==> src/rtl/rpsc_pkg.sv <==
// Shared types and constants for the RPSC fault annunciator.
// Channel states and the fault-card channel count.
package rpsc_pkg;

   localparam int RPSC_N_FF = 8;

   typedef enum logic [1:0] {
      ANN_NORMAL = 2'd0,
      ANN_ALERT  = 2'd1,
      ANN_STEADY = 2'd2
   } ann_state_e;

endpackage

==> src/rtl/rpsc_sync_edge.sv <==
// Synchronizer for an asynchronous panel input.
// Provides the synchronized level and a registered one-clock pulse per rising edge.
module rpsc_sync_edge #(
   parameter int STAGES = 2
) (
   input  logic clk,
   input  logic reset,
   input  logic i_async,
   output logic o_level,
   output logic o_rise
);

   logic [STAGES-1:0] sync_q;
   logic              level_d_q;
   logic              rise_q;

   // NOTE: sequential state uses non-blocking assignments only, so every flop samples pre-edge values.
   always_ff @(posedge clk or negedge reset) begin
      if (!reset) begin
         sync_q    <= '0;
         level_d_q <= 1'b0;
         rise_q    <= 1'b0;
      end else begin
         sync_q    <= {sync_q[STAGES-2:0], i_async};
         level_d_q <= sync_q[STAGES-1];
         rise_q    <= sync_q[STAGES-1] & ~level_d_q;
      end
   end

   assign o_level = sync_q[STAGES-1];
   assign o_rise  = rise_q;

endmodule

==> src/rtl/rpsc_annunciator.sv <==
// Front-panel annunciator: per-channel flash / acknowledge / steady sequence,
// shared flash phase, horn, lamp test and first-out capture.
module rpsc_annunciator
   import rpsc_pkg::*;
#(
   parameter int N_CH       = RPSC_N_FF,
   parameter int FLASH_HALF = 2500000,
   parameter int SYNC_STG   = 2
) (
   input  logic            clk,
   input  logic            reset,
   input  logic [N_CH-1:0] i_fault_la,
   input  logic            i_ack,
   input  logic            i_lamp_test,
   output logic [N_CH-1:0] o_lamp,
   output logic            o_horn,
   output logic [N_CH-1:0] o_first_out,
   output logic            o_first_valid
);

   localparam int CW = $clog2(FLASH_HALF);

   logic            ack_pulse;
   logic            lamp_test;
   logic            unused_ack_level;
   logic            unused_lt_rise;
   logic [CW-1:0]   flash_cnt_q;
   logic            flash_phase_q;
   logic [N_CH-1:0] alert;
   logic [N_CH-1:0] steady;
   logic [N_CH-1:0] enter;
   logic [N_CH-1:0] nxt_normal;
   logic [N_CH-1:0] enter_low;
   logic [N_CH-1:0] first_q;

   rpsc_sync_edge #(.STAGES(SYNC_STG)) u_ack_sync (
      .clk     (clk),
      .reset   (reset),
      .i_async (i_ack),
      .o_level (unused_ack_level),
      .o_rise  (ack_pulse)
   );

   rpsc_sync_edge #(.STAGES(SYNC_STG)) u_lt_sync (
      .clk     (clk),
      .reset   (reset),
      .i_async (i_lamp_test),
      .o_level (lamp_test),
      .o_rise  (unused_lt_rise)
   );

   always_ff @(posedge clk or negedge reset) begin
      if (!reset) begin
         flash_cnt_q   <= '0;
         flash_phase_q <= 1'b0;
      end else if (flash_cnt_q == CW'(FLASH_HALF - 1)) begin
         flash_cnt_q   <= '0;
         flash_phase_q <= ~flash_phase_q;
      end else begin
         flash_cnt_q   <= flash_cnt_q + CW'(1);
      end
   end

   for (genvar g = 0; g < N_CH; g++) begin : g_ch
      ann_state_e state_q;
      ann_state_e state_d;

      // NOTE: default assignment first keeps this block free of inferred latches.
      always_comb begin
         state_d = state_q;
         case (state_q)
            ANN_ALERT:  if (ack_pulse) state_d = i_fault_la[g] ? ANN_STEADY : ANN_NORMAL;
            ANN_STEADY: if (!i_fault_la[g]) state_d = ANN_NORMAL;
            // NORMAL and the unused encoding behave identically.
            default:    state_d = i_fault_la[g] ? ANN_ALERT : ANN_NORMAL;
         endcase
      end

      always_ff @(posedge clk or negedge reset) begin
         if (!reset) state_q <= ANN_NORMAL;
         else        state_q <= state_d;
      end

      assign alert[g]      = (state_q == ANN_ALERT);
      assign steady[g]     = (state_q == ANN_STEADY);
      assign enter[g]      = !alert[g] && !steady[g] && i_fault_la[g];
      assign nxt_normal[g] = (state_d == ANN_NORMAL);
   end

   // Lowest-index entering channel wins a tie.
   assign enter_low = enter & (~enter + N_CH'(1));

   always_ff @(posedge clk or negedge reset) begin
      if (!reset)               first_q <= '0;
      else if (&nxt_normal)     first_q <= '0;
      else if (first_q == '0)   first_q <= enter_low;
   end

   always_ff @(posedge clk or negedge reset) begin
      if (!reset) begin
         o_lamp        <= '0;
         o_horn        <= 1'b0;
         o_first_out   <= '0;
         o_first_valid <= 1'b0;
      end else begin
         o_lamp        <= {N_CH{lamp_test}} | (alert & {N_CH{flash_phase_q}}) | steady;
         o_horn        <= |alert;
         o_first_out   <= first_q;
         o_first_valid <= |first_q;
      end
   end

endmodule

==> config.mk <==
export PLATFORM = asap7
export DESIGN_NAME = rpsc_annunciator
export DESIGN_NICKNAME = d
export VERILOG_FILES = /design/src/rtl/rpsc_pkg.sv /design/src/rtl/rpsc_sync_edge.sv /design/src/rtl/rpsc_annunciator.sv
export SDC_FILE = /design/constraint.sdc
export NUM_CORES = 1
export LEC_CHECK = 0
export ABC_AREA = 1
export BUFFER_PORTS_ARGS = -buffer_cell BUFx2_ASAP7_75t_R
export CORE_MARGIN = 1
export CORE_UTILIZATION = 55
export CORNER = WC
export DETAILED_ROUTE_END_ITERATION = 8
export MAX_ROUTING_LAYER = M5
export PLACE_DENSITY = 0.88
export RECOVER_POWER = 50
export SYNTH_ARGS = -nofsm -noshare
export SYNTH_HDL_FRONTEND = slang
export SYNTH_SLANG_ARGS = --single-unit
export TNS_END_PERCENT = 10
==> constraint.sdc <==
# times in ps, capacitances in fF
create_clock -name clk -period 530 [get_ports clk]
set_input_delay 26.5 -clock clk [delete_from_list [all_inputs] [get_ports clk]]
set_output_delay 26.5 -clock clk [all_outputs]
set_load 1 [all_outputs]
==> After elaboration in Yosys (flattened, before gate mapping) <==
Index checks and enable logic that the tools add are counted.
{ "totals": {"ff_bits": 71, "input_bits": 12, "out_inout_bits": 18} }
{ "classes": {"addsub": 2, "n_eq_ne": 17, "muxes": 43, "bitwise": 8, "n_reduce_logical": 45} }
{ "ops": {"columns": ["operator", "n"], "rows": [
  ["2-to-1 mux 2 bit", 24],
  ["one-hot mux 2 bit (2 select lines)", 8],
  ["adder 22 x 1 -> 22 bit (second input constant)", 1],
  ["equality test 22 bit (second input constant)", 1],
  ["2-to-1 mux 22 bit", 1],
  ["bitwise AND 8 bit", 2],
  ["equality test 2 x 1 -> 1 bit (second input constant)", 8],
  ["equality test 2 bit (second input constant)", 8],
  ["logical AND 1 bit", 16],
  ["logical NOT 1 bit", 16],
  ["logical NOT 2 bit", 8],
  ["2-to-1 mux 8 bit", 2],
  ["OR 8 bit", 2],
  ["OR reduction 8 bit", 2],
  ["adder 8 x 1 -> 8 bit (second input constant)", 1],
  ["logical NOT 8 bit", 1],
  ["2-to-1 mux 1 bit", 8],
  ["NOT 8 bit", 1],
  ["AND reduction 8 bit", 1],
  ["NOT 1 bit", 2],
  ["nonzero test 2 bit", 1],
  ["bitwise AND 1 bit", 1]
]} }

==> Depth between registers and ports, before layout <==
Gate-level depths: netlist of run 1.
{ "logic_depth": {"ltp_word": 9, "depth_mapped": 9, "ltp_nobuf": 9} }

==> By module <==
A second synthesis of run 1 with hierarchy kept.
{ "unflattened": {"cells_unflattened": 379, "area_unflattened_um2": 54.223} }
{ "modules_own_cells": {"columns": ["mod", "instances", "cells_per_inst", "area_per_inst_um2", "seq_area_each_um2"], "rows": [
  ["rpsc_annunciator", 1, 359, 50.403, 24.640],
  ["rpsc_sync_edge", 2, 10, 1.910, 1.516]
]} }

==> Worst setup path after synthesis of run 1 <==
No wires, ideal clock.
{ "synth_timing": {"path_type": "reg-to-reg", "startpoint": "reg flash_cnt_q[0]", "endpoint": "reg flash_cnt_q[19]", "setup_time_ps": 34.4, "t_arrival_ps": 357.0, "required_time_ps": 495.6, "slack_ps": 138.6, "path_stages_with_launch": 8, "n_path_buf": 1, "cell_sequence": "DFFASRHQNx1 > NOR2x1 > AND3x1 > BUFx6f > AND2x4 > AND2x4 > NAND2x1 > XOR2x2"} }
{ "synth_between": {"elab_chain_len": 2} }
{ "synth_lines": {"columns": ["item", "line", "source"], "rows": [
  ["start, declared", "rpsc_annunciator.sv:27", "logic [CW-1:0] flash_cnt_q;"],
  ["start signal, assigned", "rpsc_annunciator.sv:60", "flash_cnt_q <= flash_cnt_q + CW'(1);"],
  ["adder 22 x 1 -> 22 bit / equality test 22 bit (equally long branches)", "rpsc_annunciator.sv:60, rpsc_annunciator.sv:56", null],
  ["2-to-1 mux 22 bit *", "rpsc_annunciator.sv:56", "end else if (flash_cnt_q == CW'(FLASH_HALF - 1)) begin"]
]} }
Every way passes the cells marked *; elsewhere a longest branch is shown, timed or not.
A chain may end at the register's enable or synchronous reset.

==> Worst setup path in the final report of run 1 <==
{ "layout_timing": {"startpoint": "reg u_ack_sync.rise_q (netlist: u_ack_sync.o_rise)", "endpoint": "reg first_q[7]"} }
{ "layout_between": {"elab_chain_len": 5} }
{ "layout_lines": {"columns": ["item", "line", "source"], "rows": [
  ["start, declared", "rpsc_sync_edge.sv:15", "logic rise_q;"],
  ["start signal, assigned", "rpsc_sync_edge.sv:26", "rise_q <= sync_q[STAGES-1] & ~level_d_q;"],
  ["2-to-1 mux 2 bit", "rpsc_annunciator.sv:72", "ANN_ALERT: if (ack_pulse) state_d = i_fault_la[g] ? ANN_STEADY : ANN_NORMAL;"],
  ["one-hot mux 2 bit (2 select lines)", "rpsc_annunciator.sv:71", "case (state_q)"],
  ["logical NOT 2 bit", "rpsc_annunciator.sv:87", "assign nxt_normal[g] = (state_d == ANN_NORMAL);"],
  ["AND reduction 8 bit *", "rpsc_annunciator.sv:95", "else if (&nxt_normal) first_q <= '0;"],
  ["2-to-1 mux 8 bit / nonzero test 2 bit (equally long branches)", null, null],
  ["end signal, assigned", "rpsc_annunciator.sv:96", "else if (first_q == '0) first_q <= enter_low;"],
  ["end, declared", "rpsc_annunciator.sv:34", "logic [N_CH-1:0] first_q;"]
]} }
Marks and branches as above.

==> run_results.csv, run 1 <==
group,metric,value,unit
die,core.rowCount,36,
power_and_ir_drop,p_leak,581.2,nW
layout,diodes,0,
clock_network,clkTransAtPathRegs,56,ps
drt,avgRoutedWirePerCell,1.464,µm
layout,fillerInstances,481,
critical_path,worstPathMaxFanout,10,
critical_path,end_kind,"register",
drt,vias,3328,
clock_network,clk_latency,98,ps
global_route,track_usage,10.42,%
timing,slew_viol_final,0,
drt,wl_m3,467,µm
timing,fin_skew,10.93,ps
critical_path,cp_common_cell,"NOR2x1",
clock_network,cts_htree_levels,3,
drt,first_pass_iters,5,
die,coreArea,95.00,µm²
global_route,grt_pass1_vias,3218,
critical_path,cp_cell_sequence,"BUFx2, AO31x2, NOR2x1, NAND2x1, OAI21x1, NOR2x1, AOI21x1",
flow_run,max_cap_violations,0,
yosys,synth-simple-area-share,23.75,%
drt,first_iter_violations,88,
die,fp.dieH,11.82,µm
yosys,synth_comb_area_leader,"simple AND/OR/NAND/NOR gates",
layout,drive_above_1_share,25.00,%
die,boundaryPins,30,
die,dieArea,139.7,µm²
timing,setup_tns,0,ps
global_route,grt_pass1_wl,1439,µm
drt,wl_m4,82,µm
power_and_ir_drop,powerDensity,4579,nW/µm²
die,fp.dieW,11.82,µm
clock_network,cts_tree,"done",
yosys,synth_xor_xnor_area_share,4.233,%
timing,tightest_slew,299.1,ps
critical_path,cp_data_arrival_time,515,ps
yosys,synth_compound_area_share,12.37,%
yosys,postSynthCellCount,369,
critical_path,path_class,"reg2reg",
die,initial_core_util,55.83,%
run_status,status,"finished, final reports clean",
clock_network,cts_made_buffers,9,
timing,hold_viol_final,0,
global_route,grt_max_degree,45,
clock_network,clockBufferDepth,2,
layout,syn_to_final_growth,19.19,%
yosys,avgSynthCellArea,0.1437,µm²
power_and_ir_drop,p_total,0.2895,mW
yosys,yosys_warnings,1,
min_path,holdCritPathClass,"in2reg",
min_path,min_delay_path_depth,3,
placed_design,post-dp-hpwl,638.4,µm
timing,relSlewSlack,6.545,%
drt,drc,0,
yosys,netlist_area,53.04,µm²
timing,rsz0062_at_grt,"false",
yosys,ys_ff_latch,71,
layout,fin_nets,511,
placed_design,gp_congestion,0.6207,
critical_path,worstSetupStartpointType,"register",
global_route,gr-total-overflow,0,
timing,fmax,2213,MHz
yosys,post_synth_num_cell_types,26,
yosys,synthAdderAreaFrac,0,%
timing,setup_viol,0,
layout,final_cell_mix,"INVx1, DFFASRHQNx1, TIEHIx1",
drt,ant_nets,0,
clock_network,ctsRootBufferMaster,"BUFx2",
drt,routed_via_density,5.778,
drt,drt-m2-wl,277,µm
power_and_ir_drop,vdd_drop_max,0.002352,V
critical_path,r2r_cells,7,
clock_network,cts.sink_count,71,
critical_path,cp_slowest_stage_delay,135,ps
yosys,ys_seq_area_share,50.74,%
timing,period_share,85.26,%
placed_design,port_buffers,29,
layout,final_common_cell,"INVx1",
timing,finalCriticalPeriod,451.9,ps
critical_path,worst_ep_required_time,593,ps
drt,finalWirelength,843,µm
timing,hold_ws,7.097,ps
critical_path,crit_path_top_delay_cell,"DFFASRHQNx1",
[report_power, final]
part | leakage (nW) | switching, mW | total (mW) | internal (mW)
Combinational | 401 | 0.0552 | 0.0921 | 0.0365
Sequential | 155 | 0.0109 | 0.118 | 0.107
Clock | 25.8 | 0.0443 | 0.0791 | 0.0348
Total | 581 | 0.110 | 0.289 | 0.178
[final cells by class]
class / instances / area [µm²] / share of cell area [%]
clock buffers: 13 / 1.312 / 2.076
tie cells: 71 / 3.106 / 4.912
flip-flops and latches: 71 / 26.91 / 42.57
well taps: 72 / 2.100 / 3.321
inverters: 87 / 3.805 / 6.019
repair buffers: 59 / 4.301 / 6.804
multi-input cells: 200 / 21.40 / 33.86
clock inverters: 3 / 0.2770 / 0.4382
[cells by family (layout without fill, tap and decap cells)]
kind of cell,after synthesis,in the layout
simple gates,131,131
buf+inv,97,162
flops,71,71
compound gates,55,55
xor+xnor,14,14
other cells,1,71
[per-stage QoR]
| step | utilization, % | cells | setup WS, ps | instance area [µm²] |
|---|---|---|---|---|
| 3_5_place_dp | 62.91 | 534 | 87.72 | 59.76 |
| 5_1_grt | 66.54 | 576 | 58.75 | 63.22 |
| 2_1_floorplan | - | 439 | 138.6 | 56.10 |
| 6_report | 66.54 | 576 | 78.10 | 63.22 |
| 3_3_place_gp | 62.91 | 534 | 96.87 | 59.76 |
| 4_1_cts | 66.42 | 573 | 78.36 | 63.10 |
[synthesized netlist by cell type]
| cell | count | area (µm²) |
|---|---|---|
| AND2x2 | 17 | 1.487 |
| AND2x4 | 2 | 0.2916 |
| AND3x1 | 16 | 1.400 |
| AND4x1 | 3 | 0.3062 |
| AO21x1 | 18 | 1.575 |
| AO22x1 | 1 | 0.1312 |
| AO31x2 | 6 | 1.400 |
| AOI21x1 | 2 | 0.2333 |
| BUFx2 | 8 | 0.5832 |
| BUFx6f | 2 | 0.2916 |
| DFFASRHQNx1 | 71 | 26.91 |
| INVx1 | 87 | 3.805 |
| NAND2x1 | 42 | 3.674 |
| NAND2x2 | 1 | 0.1458 |
| NAND3x1 | 9 | 1.443 |
| NOR2x1 | 30 | 2.624 |
| NOR2x2 | 2 | 0.2916 |
| NOR3x1 | 1 | 0.1604 |
| OA211x2 | 6 | 0.6998 |
| OA21x2 | 3 | 0.3062 |
| OAI21x1 | 19 | 2.216 |
| OR3x1 | 3 | 0.2624 |
| OR4x1 | 5 | 0.5103 |
| TIEHIx1 | 1 | 0.04374 |
| XNOR2x2 | 2 | 0.3208 |
| XOR2x2 | 12 | 1.925 |
[worst max-delay path: cells and delay by family (launching register included)]
| kind | cells | cell delay [ps] |
|---|---|---|
| compound gates | 3 | 141 |
| simple gates | 3 | 83 |
| flops | 1 | 135 |
| buf+inv | 1 | 59 |
[sequential cells by signal (all words and copies together), names as in the netlist]
name and cells:
o_lamp 8, flash_phase_q 1, u_ack_sync.o_rise 1, o_first_valid 1, o_first_out 8, first_q 8, u_ack_sync.level_d_q 1, flash_cnt_q 22
u_ack_sync.sync_q 2, u_lt_sync.sync_q 2, g_ch.state_q 16, o_horn 1
[final timing paths]
check / start / end / slack (ps)
max: u_ack_sync.o_rise / first_q[7] / 78
min: i_fault_la[4] / g_ch[4].state_q[1] / 7
max reg2reg: u_ack_sync.o_rise / first_q[7] / 78
min reg2reg: u_ack_sync.sync_q[0] / u_ack_sync.sync_q[1] / 66
max in group asynchronous: reset / u_lt_sync.sync_q[0] / 372
min in group asynchronous: reset / o_lamp[1] / 45
[what timing repair did]
action | in CTS | in global routing
hold buffers | 23 | 3
setup buffers | 0 | 0
hold endpoints to repair | 61 | 3
[layer usage]
| layer | vias up | part of all wire (%) | global-route usage, % |
|---|---|---|---|
| M2 | 1828 | 33 | 16.77 |
| M6 | 0 | 0 | - |
| M5 | 0 | 1.9 | 2.048 |
| M4 | 19 | 9.7 | 2.355 |
| M3 | 167 | 55 | 17.68 |
| M1 | 1314 | - | - |
| M7 | - | 0 | - |
Power figures use the tool's default switching activity.
==> run 2: changes to the inputs <==
--- a/config.mk
+++ b/config.mk
@@ -6,15 +6,17 @@
 export NUM_CORES = 1
 export LEC_CHECK = 0
 export ABC_AREA = 1
-export BUFFER_PORTS_ARGS = -buffer_cell BUFx2_ASAP7_75t_R
+export BUFFER_PORTS_ARGS = -buffer_cell BUFx4_ASAP7_75t_R
 export CORE_MARGIN = 1
-export CORE_UTILIZATION = 55
+export CORE_UTILIZATION = 60
 export CORNER = WC
 export DETAILED_ROUTE_END_ITERATION = 8
 export MAX_ROUTING_LAYER = M5
-export PLACE_DENSITY = 0.88
+export PLACE_DENSITY = 0.93
 export RECOVER_POWER = 50
 export SYNTH_ARGS = -nofsm -noshare
 export SYNTH_HDL_FRONTEND = slang
+export SYNTH_HIERARCHICAL = 1
+export SYNTH_MINIMUM_KEEP_SIZE = 0
 export SYNTH_SLANG_ARGS = --single-unit
 export TNS_END_PERCENT = 10
==> run 2 against run 1 <==
The flow now finishes with violations (max-slew violations). Setup slack gained 4.6 ps. Synthesized cell count up 1.4%. Utilization grew 7.3 points. Clock skew fell by 0.80 ps. Clock power decreased by 2.9%. Synthesized area up 0.33%. Register-to-register slack gained 5 ps. Critical endpoint is now flash_cnt_q[19]. Highest routed layer unchanged.
==> run_results.csv, run 2 <==
group,metric,value,unit
min_path,min_to,"g_ch[3].state_q[0]",
critical_path,path_class,"reg2reg",
placed_design,place_area,60.35,µm²
die,boundaryPins,30,
clock_network,cts_hold_buf,20,
timing,period_share,84.39,%
min_path,min_delay_path_depth,4,
global_route,grt_max_degree,57,
timing,rsz0062_at_grt,"false",
clock_network,clkTransAtPathRegs,56,ps
timing,slew_viol_final,57,
timing,hold_viol_final,0,
critical_path,crit_buf_inv,0,
global_route,gr-total-overflow,0,
clock_network,clockBufferDepth,2,
drt,drc,0,
power_and_ir_drop,powerDensity,4619,nW/µm²
drt,finalWirelength,836,µm
critical_path,timing.rr.start,"flash_cnt_q[0]",
global_route,grt_pass1_wl,1414,µm
clock_network,ctsResizeCount,0,
die,initial_core_util,62.05,%
critical_path,end_kind,"register",
timing,fmax,2236,MHz
critical_path,cp_data_arrival_time,519,ps
layout,drive_above_1_share,23.85,%
critical_path,crit_path_top_delay_cell,"DFFASRHQNx1",
layout,final_common_cell,"INVx1",
drt,vias,3395,
layout,diodes,0,
clock_network,clk_latency,98,ps
layout,fin_nets,506,
layout,largest_reg_flops,22,
die,fp.dieW,11.42,µm
timing,finalCriticalPeriod,447.3,ps
drt,first_pass_iters,4,
layout,multi_input_area,21.21,µm²
clock_network,cts_tree,"done",
yosys,netlist_area,53.22,µm²
clock_network,ctsRootBufferMaster,"BUFx2",
layout,syn_to_final_growth,18.99,%
run_status,failed_checks,"max-slew violations",
timing,setup_tns,0,ps
drt,routed_via_density,5.988,
clock_network,cts_htree_levels,3,
power_and_ir_drop,vdd_drop_max,0.002028,V
timing,relSlewSlack,-14.84,%
global_route,track_usage,10.70,%
drt,first_iter_violations,102,
flow_run,max_cap_violations,0,
clock_network,cts_setup_buffers,0,
die,dieArea,130.3,µm²
critical_path,worstPathMaxFanout,9,
layout,regMostFlops,"flash_cnt_q",
critical_path,r2r_end,"flash_cnt_q[19]",
clock_network,cts_made_buffers,9,
placed_design,post-dp-hpwl,598.6,µm
yosys,postSynthCellCount,374,
yosys,avgSynthCellArea,0.1423,µm²
layout,final_cell_mix,"INVx1, DFFASRHQNx1, TIEHIx1",
timing,fin_skew,10.14,ps
critical_path,rrSetupSlack,83,ps
power_and_ir_drop,p_leak,597.8,nW
critical_path,cp_top_family,"simple AND/OR/NAND/NOR gates",
clock_network,cts.sink_count,71,
min_path,min_from,"i_fault_la[3]",
timing,tightest_slew,367.5,ps
layout,fin_area,63.32,µm²
run_status,status,"finished, violations left",
global_route,grt_pass1_vias,3140,
critical_path,worstSetupStartpointType,"register",
die,core.rowCount,34,
layout,reg_top3,"flash_cnt_q x22, g_ch.state_q x16",
drt,avgRoutedWirePerCell,1.474,µm
drt,ant_nets,0,
timing,setup_viol,0,
layout,seqCellArea,26.91,µm²
placed_design,gp_congestion,0.6173,
critical_path,worst_ep_required_time,602,ps
critical_path,cp_cell_sequence,"NOR2x1, AND3x1, AND2x4, AND2x2, NAND2x1, XOR2x2",
placed_design,port_buffers,29,
layout,fillerInstances,375,
critical_path,r2r_cells,6,
die,coreArea,85.76,µm²
yosys,yosys_warnings,34,
die,fp.dieH,11.42,µm
critical_path,cp_slowest_stage_delay,118,ps
min_path,holdCritPathClass,"in2reg",
==> run 2: how the worst max path moves through the flow <==
stage                                 start               to  cells after the start
final                        flash_cnt_q[0]  flash_cnt_q[19]                      6
after global routing         flash_cnt_q[0]  flash_cnt_q[18]                      7
after CTS                    flash_cnt_q[0]  flash_cnt_q[19]                      6
after detailed placement     flash_cnt_q[0]  flash_cnt_q[18]                      7
after global placement       flash_cnt_q[0]  flash_cnt_q[19]                      6
after floorplan           u_ack_sync/o_rise       first_q[7]                      9
==> run 2: worst reg2reg max path: stages, from the launching register on <==
cell and delay (ps):
DFFASRHQNx1 118, NOR2x1 39, AND3x1 82, AND2x4 59, AND2x2 46, NAND2x1 26, XOR2x2 52
==> run 2: routing by layer <==
metal / up-vias / GRT usage [%] / wire [µm]
M1: 1311 / - / -
M2: 1816 / 19.65 / 289
M3: 242 / 16.19 / 425
M4: 26 / 2.284 / 101
M5: 0 / 2.301 / 19
M6: 0 / - / 0
M7: - / - / 0
==> run 2: final cells by class <==
type	instances	area share, %
tie cells	71	4.904
clock inverters	4	0.4835
flip-flops and latches	71	42.51
multi-input cells	199	33.50
well taps	68	3.131
repair buffers	50	7.046
clock buffers	12	1.957
inverters	92	6.470
==> run 2: metrics by stage <==
step	power (mW)	utilization (%)	cells	worst slack, ps	hold WS, ps
after floorplan	0.1990	-	442	112.3	-1.748
after global placement	0.2127	70.37	531	102.2	44.99
after detailed placement	0.2149	70.37	531	88.82	45.11
after CTS	0.2917	73.87	567	83.84	6.164
after global routing	0.3023	73.84	567	64.94	1.744
final	0.2925	73.84	567	82.73	7.795
==> run 2: report_power, final <==
| group | switching, mW | internal (mW) | total [mW] |
|---|---|---|---|
| combinational | 0.0557 | 0.0402 | 0.0963 |
| sequential | 0.0120 | 0.107 | 0.119 |
| clock | 0.0434 | 0.0334 | 0.0768 |
| total | 0.111 | 0.181 | 0.292 |
==> run 3: changes to the inputs <==
==> constraint.sdc (replaced) <==
# times in ps, capacitances in fF
create_clock -name clk -period 460 [get_ports clk]
set_input_delay 23 -clock clk [delete_from_list [all_inputs] [get_ports clk]]
set_output_delay 23 -clock clk [all_outputs]
set_load 1 [all_outputs]
==> run 3 against run 2 <==
Largest power group unchanged. Die area stayed put. Count of clock-buffer cells in the layout is 3 higher. Wire length is 9.9% higher. Critical endpoint unchanged. Global-route usage is 0.82 points higher. Utilization is 0.68 points higher. Sequential share of layout area is 0.39 points lower. Clock skew is 0.45 ps lower. Combinational power is 17% higher. Largest cell class unchanged. The run still ends with max-slew violations unresolved. Flip-flop and latch count stayed put.
==> run_results.csv, run 3 (synthesis gave the netlist of run 2 again) <==
group,metric,value,unit
run_status,status,"finished, violations left",
run_status,failed_checks,"max-slew violations",
critical_path,cp_slowest_stage_delay,118,ps
layout,fin_util,74.52,%
flow_run,max_cap_violations,0,
global_route,track_usage,11.53,%
critical_path,worstPathMaxFanout,9,
layout,multi_input_area,21.21,µm²
timing,period_share,93.99,%
clock_network,cts.sink_count,71,
layout,regMostFlops,"flash_cnt_q",
clock_network,ctsRootBufferMaster,"BUFx2",
placed_design,post-dp-hpwl,646.8,µm
drt,vias,3550,
layout,fillerInstances,385,
timing,worst_slack,27.62,ps
drt,first_pass_iters,4,
die,core.rowCount,34,
die,initial_core_util,62.05,%
power_and_ir_drop,switching_power,0.1274,mW
drt,ant_nets,0,
timing,tightest_slew,340.1,ps
timing,finalCriticalPeriod,432.4,ps
placed_design,gp_congestion,0.6409,
global_route,grt_pass1_vias,3339,
layout,diodes,0,
min_path,holdCritPathClass,"in2reg",
timing,slew_viol_final,52,
clock_network,cts_made_buffers,9,
clock_network,clkTransAtPathRegs,52,ps
global_route,grt_max_degree,52,
layout,reg_top3,"flash_cnt_q x22, g_ch.state_q x16",
critical_path,rrSetupSlack,28,ps
timing,setup_tns,0,ps
min_path,min_delay_path_depth,4,
critical_path,cp_data_arrival_time,499,ps
drt,wl_m3,490,µm
critical_path,crit_path_top_delay_cell,"DFFASRHQNx1",
die,fp.dieW,11.42,µm
die,fp.dieH,11.42,µm
power_and_ir_drop,vdd_drop_max,0.002331,V
layout,final_common_cell,"INVx1",
critical_path,worstSetupStartpointType,"register",
placed_design,place_ws,29.53,ps
timing,fin_skew,9.683,ps
power_and_ir_drop,seq_power_share,40.0,%
min_path,min_to,"g_ch[3].state_q[0]",
critical_path,timing.rr.start,"flash_cnt_q[0]",
drt,drt-m2-wl,299,µm
die,dieArea,130.3,µm²
drt,first_iter_violations,60,
die,boundaryPins,30,
power_and_ir_drop,combPwrFrac,32.7,%
drt,drc,0,
layout,final_cell_mix,"INVx1, DFFASRHQNx1, TIEHIx1",
clock_network,cts_tree,"done",
layout,fin_nets,511,
critical_path,r2r_cells,6,
power_and_ir_drop,p_int,0.2165,mW
drt,wl_m4,106,µm
placed_design,port_buffers,29,
clock_network,clk_latency,96,ps
critical_path,worst_ep_required_time,527,ps
min_path,min_from,"i_fault_la[3]",
timing,fmax,2313,MHz
power_and_ir_drop,p_sw_share,36.98,%
critical_path,r2r_end,"flash_cnt_q[19]",
layout,largest_reg_flops,22,
layout,drive_above_1_share,24.60,%
power_and_ir_drop,powerDensity,5392,nW/µm²
critical_path,end_kind,"register",
power_and_ir_drop,pwr-share-clk,27.3,%
die,coreArea,85.76,µm²
clock_network,cts_htree_levels,3,
timing,setup_viol,0,
timing,rsz0062_at_grt,"false",
drt,avgRoutedWirePerCell,1.607,µm
drt,routed_via_density,6.206,
global_route,gr-total-overflow,0,
clock_network,clockBufferDepth,2,
critical_path,cp_cell_sequence,"NOR2x1, AND3x1, AND2x4, AND2x2, NAND2x1, XOR2x2",
timing,hold_viol_final,0,
power_and_ir_drop,p_leak,614.1,nW
critical_path,path_class,"reg2reg",
layout,seqCellArea,26.91,µm²
global_route,grt_pass1_wl,1520,µm
layout,syn_to_final_growth,20.08,%
power_and_ir_drop,p_total,0.3445,mW
drt,finalWirelength,919,µm
timing,relSlewSlack,-6.273,%
==> run 3: how the worst max path moves through the flow <==
stage | startpoint | endpoint | cells after the start
after floorplan | u_ack_sync/o_rise | first_q[7] | 9
after global placement | u_ack_sync/o_rise | first_q[7] | 8
after detailed placement | u_ack_sync/o_rise | first_q[7] | 8
after CTS | u_ack_sync/o_rise | first_q[7] | 8
after global routing | flash_cnt_q[0] | flash_cnt_q[18] | 7
final | flash_cnt_q[0] | flash_cnt_q[19] | 6
==> run 3: layout make-up <==
| class | count | share of cell area (%) |
|---|---|---|
| Sequential cell | 71 | 42.12 |
| Multi-Input combinational cell | 199 | 33.20 |
| Timing Repair Buffer | 55 | 7.712 |
| Inverter | 92 | 6.411 |
| Tie cell | 71 | 4.860 |
| Tap cell | 68 | 3.103 |
| Clock buffer | 15 | 2.487 |
| Clock inverter | 1 | 0.1141 |
==> run 3: per-layer routing <==
metal,up-vias,track usage [%],share of wire [%]
M7,-,-,0
M6,0,-,0
M5,0,2.177,2.5
M4,37,2.585,12
M3,275,19.16,53
M2,1917,19.16,33
M1,1321,-,-
==> run 3: stage by stage <==
| stage | area [µm²] | cells | hold WS (ps) |
|---|---|---|---|
| 6_report | 63.90 | 572 | 11.37 |
| 5_1_grt | 63.90 | 572 | 3.028 |
| 4_1_cts | 63.79 | 570 | 5.925 |
| 3_5_place_dp | 60.42 | 532 | 41.61 |
| 3_3_place_gp | 60.42 | 532 | 41.46 |
| 2_1_floorplan | 56.19 | 442 | -5.248 |
==> run 3: worst max-delay path, delay by kind of cell, from the launching register on <==
| family | cells | cell delay (ps) |
|---|---|---|
| AND/OR/NAND/NOR | 5 | 234 |
| flip-flops | 1 | 118 |
| XOR/XNOR | 1 | 52 |
==> run 3: power groups by stage <==
stage | combinational (mW) | clock (mW) | sequential [mW]
floorplan | 0.0903 | 0 | 0.139
global placement | 0.105 | 0 | 0.140
detailed placement | 0.108 | 0 | 0.141
CTS | 0.112 | 0.0939 | 0.137
global route | 0.118 | 0.0989 | 0.138
finish | 0.113 | 0.0942 | 0.138
==> run 3: timing repair <==
action,in CTS,in global routing
setup buffers,0,2
endpoints found under the hold margin,87,0
setup endpoints to repair,0,1
hold buffers,22,0
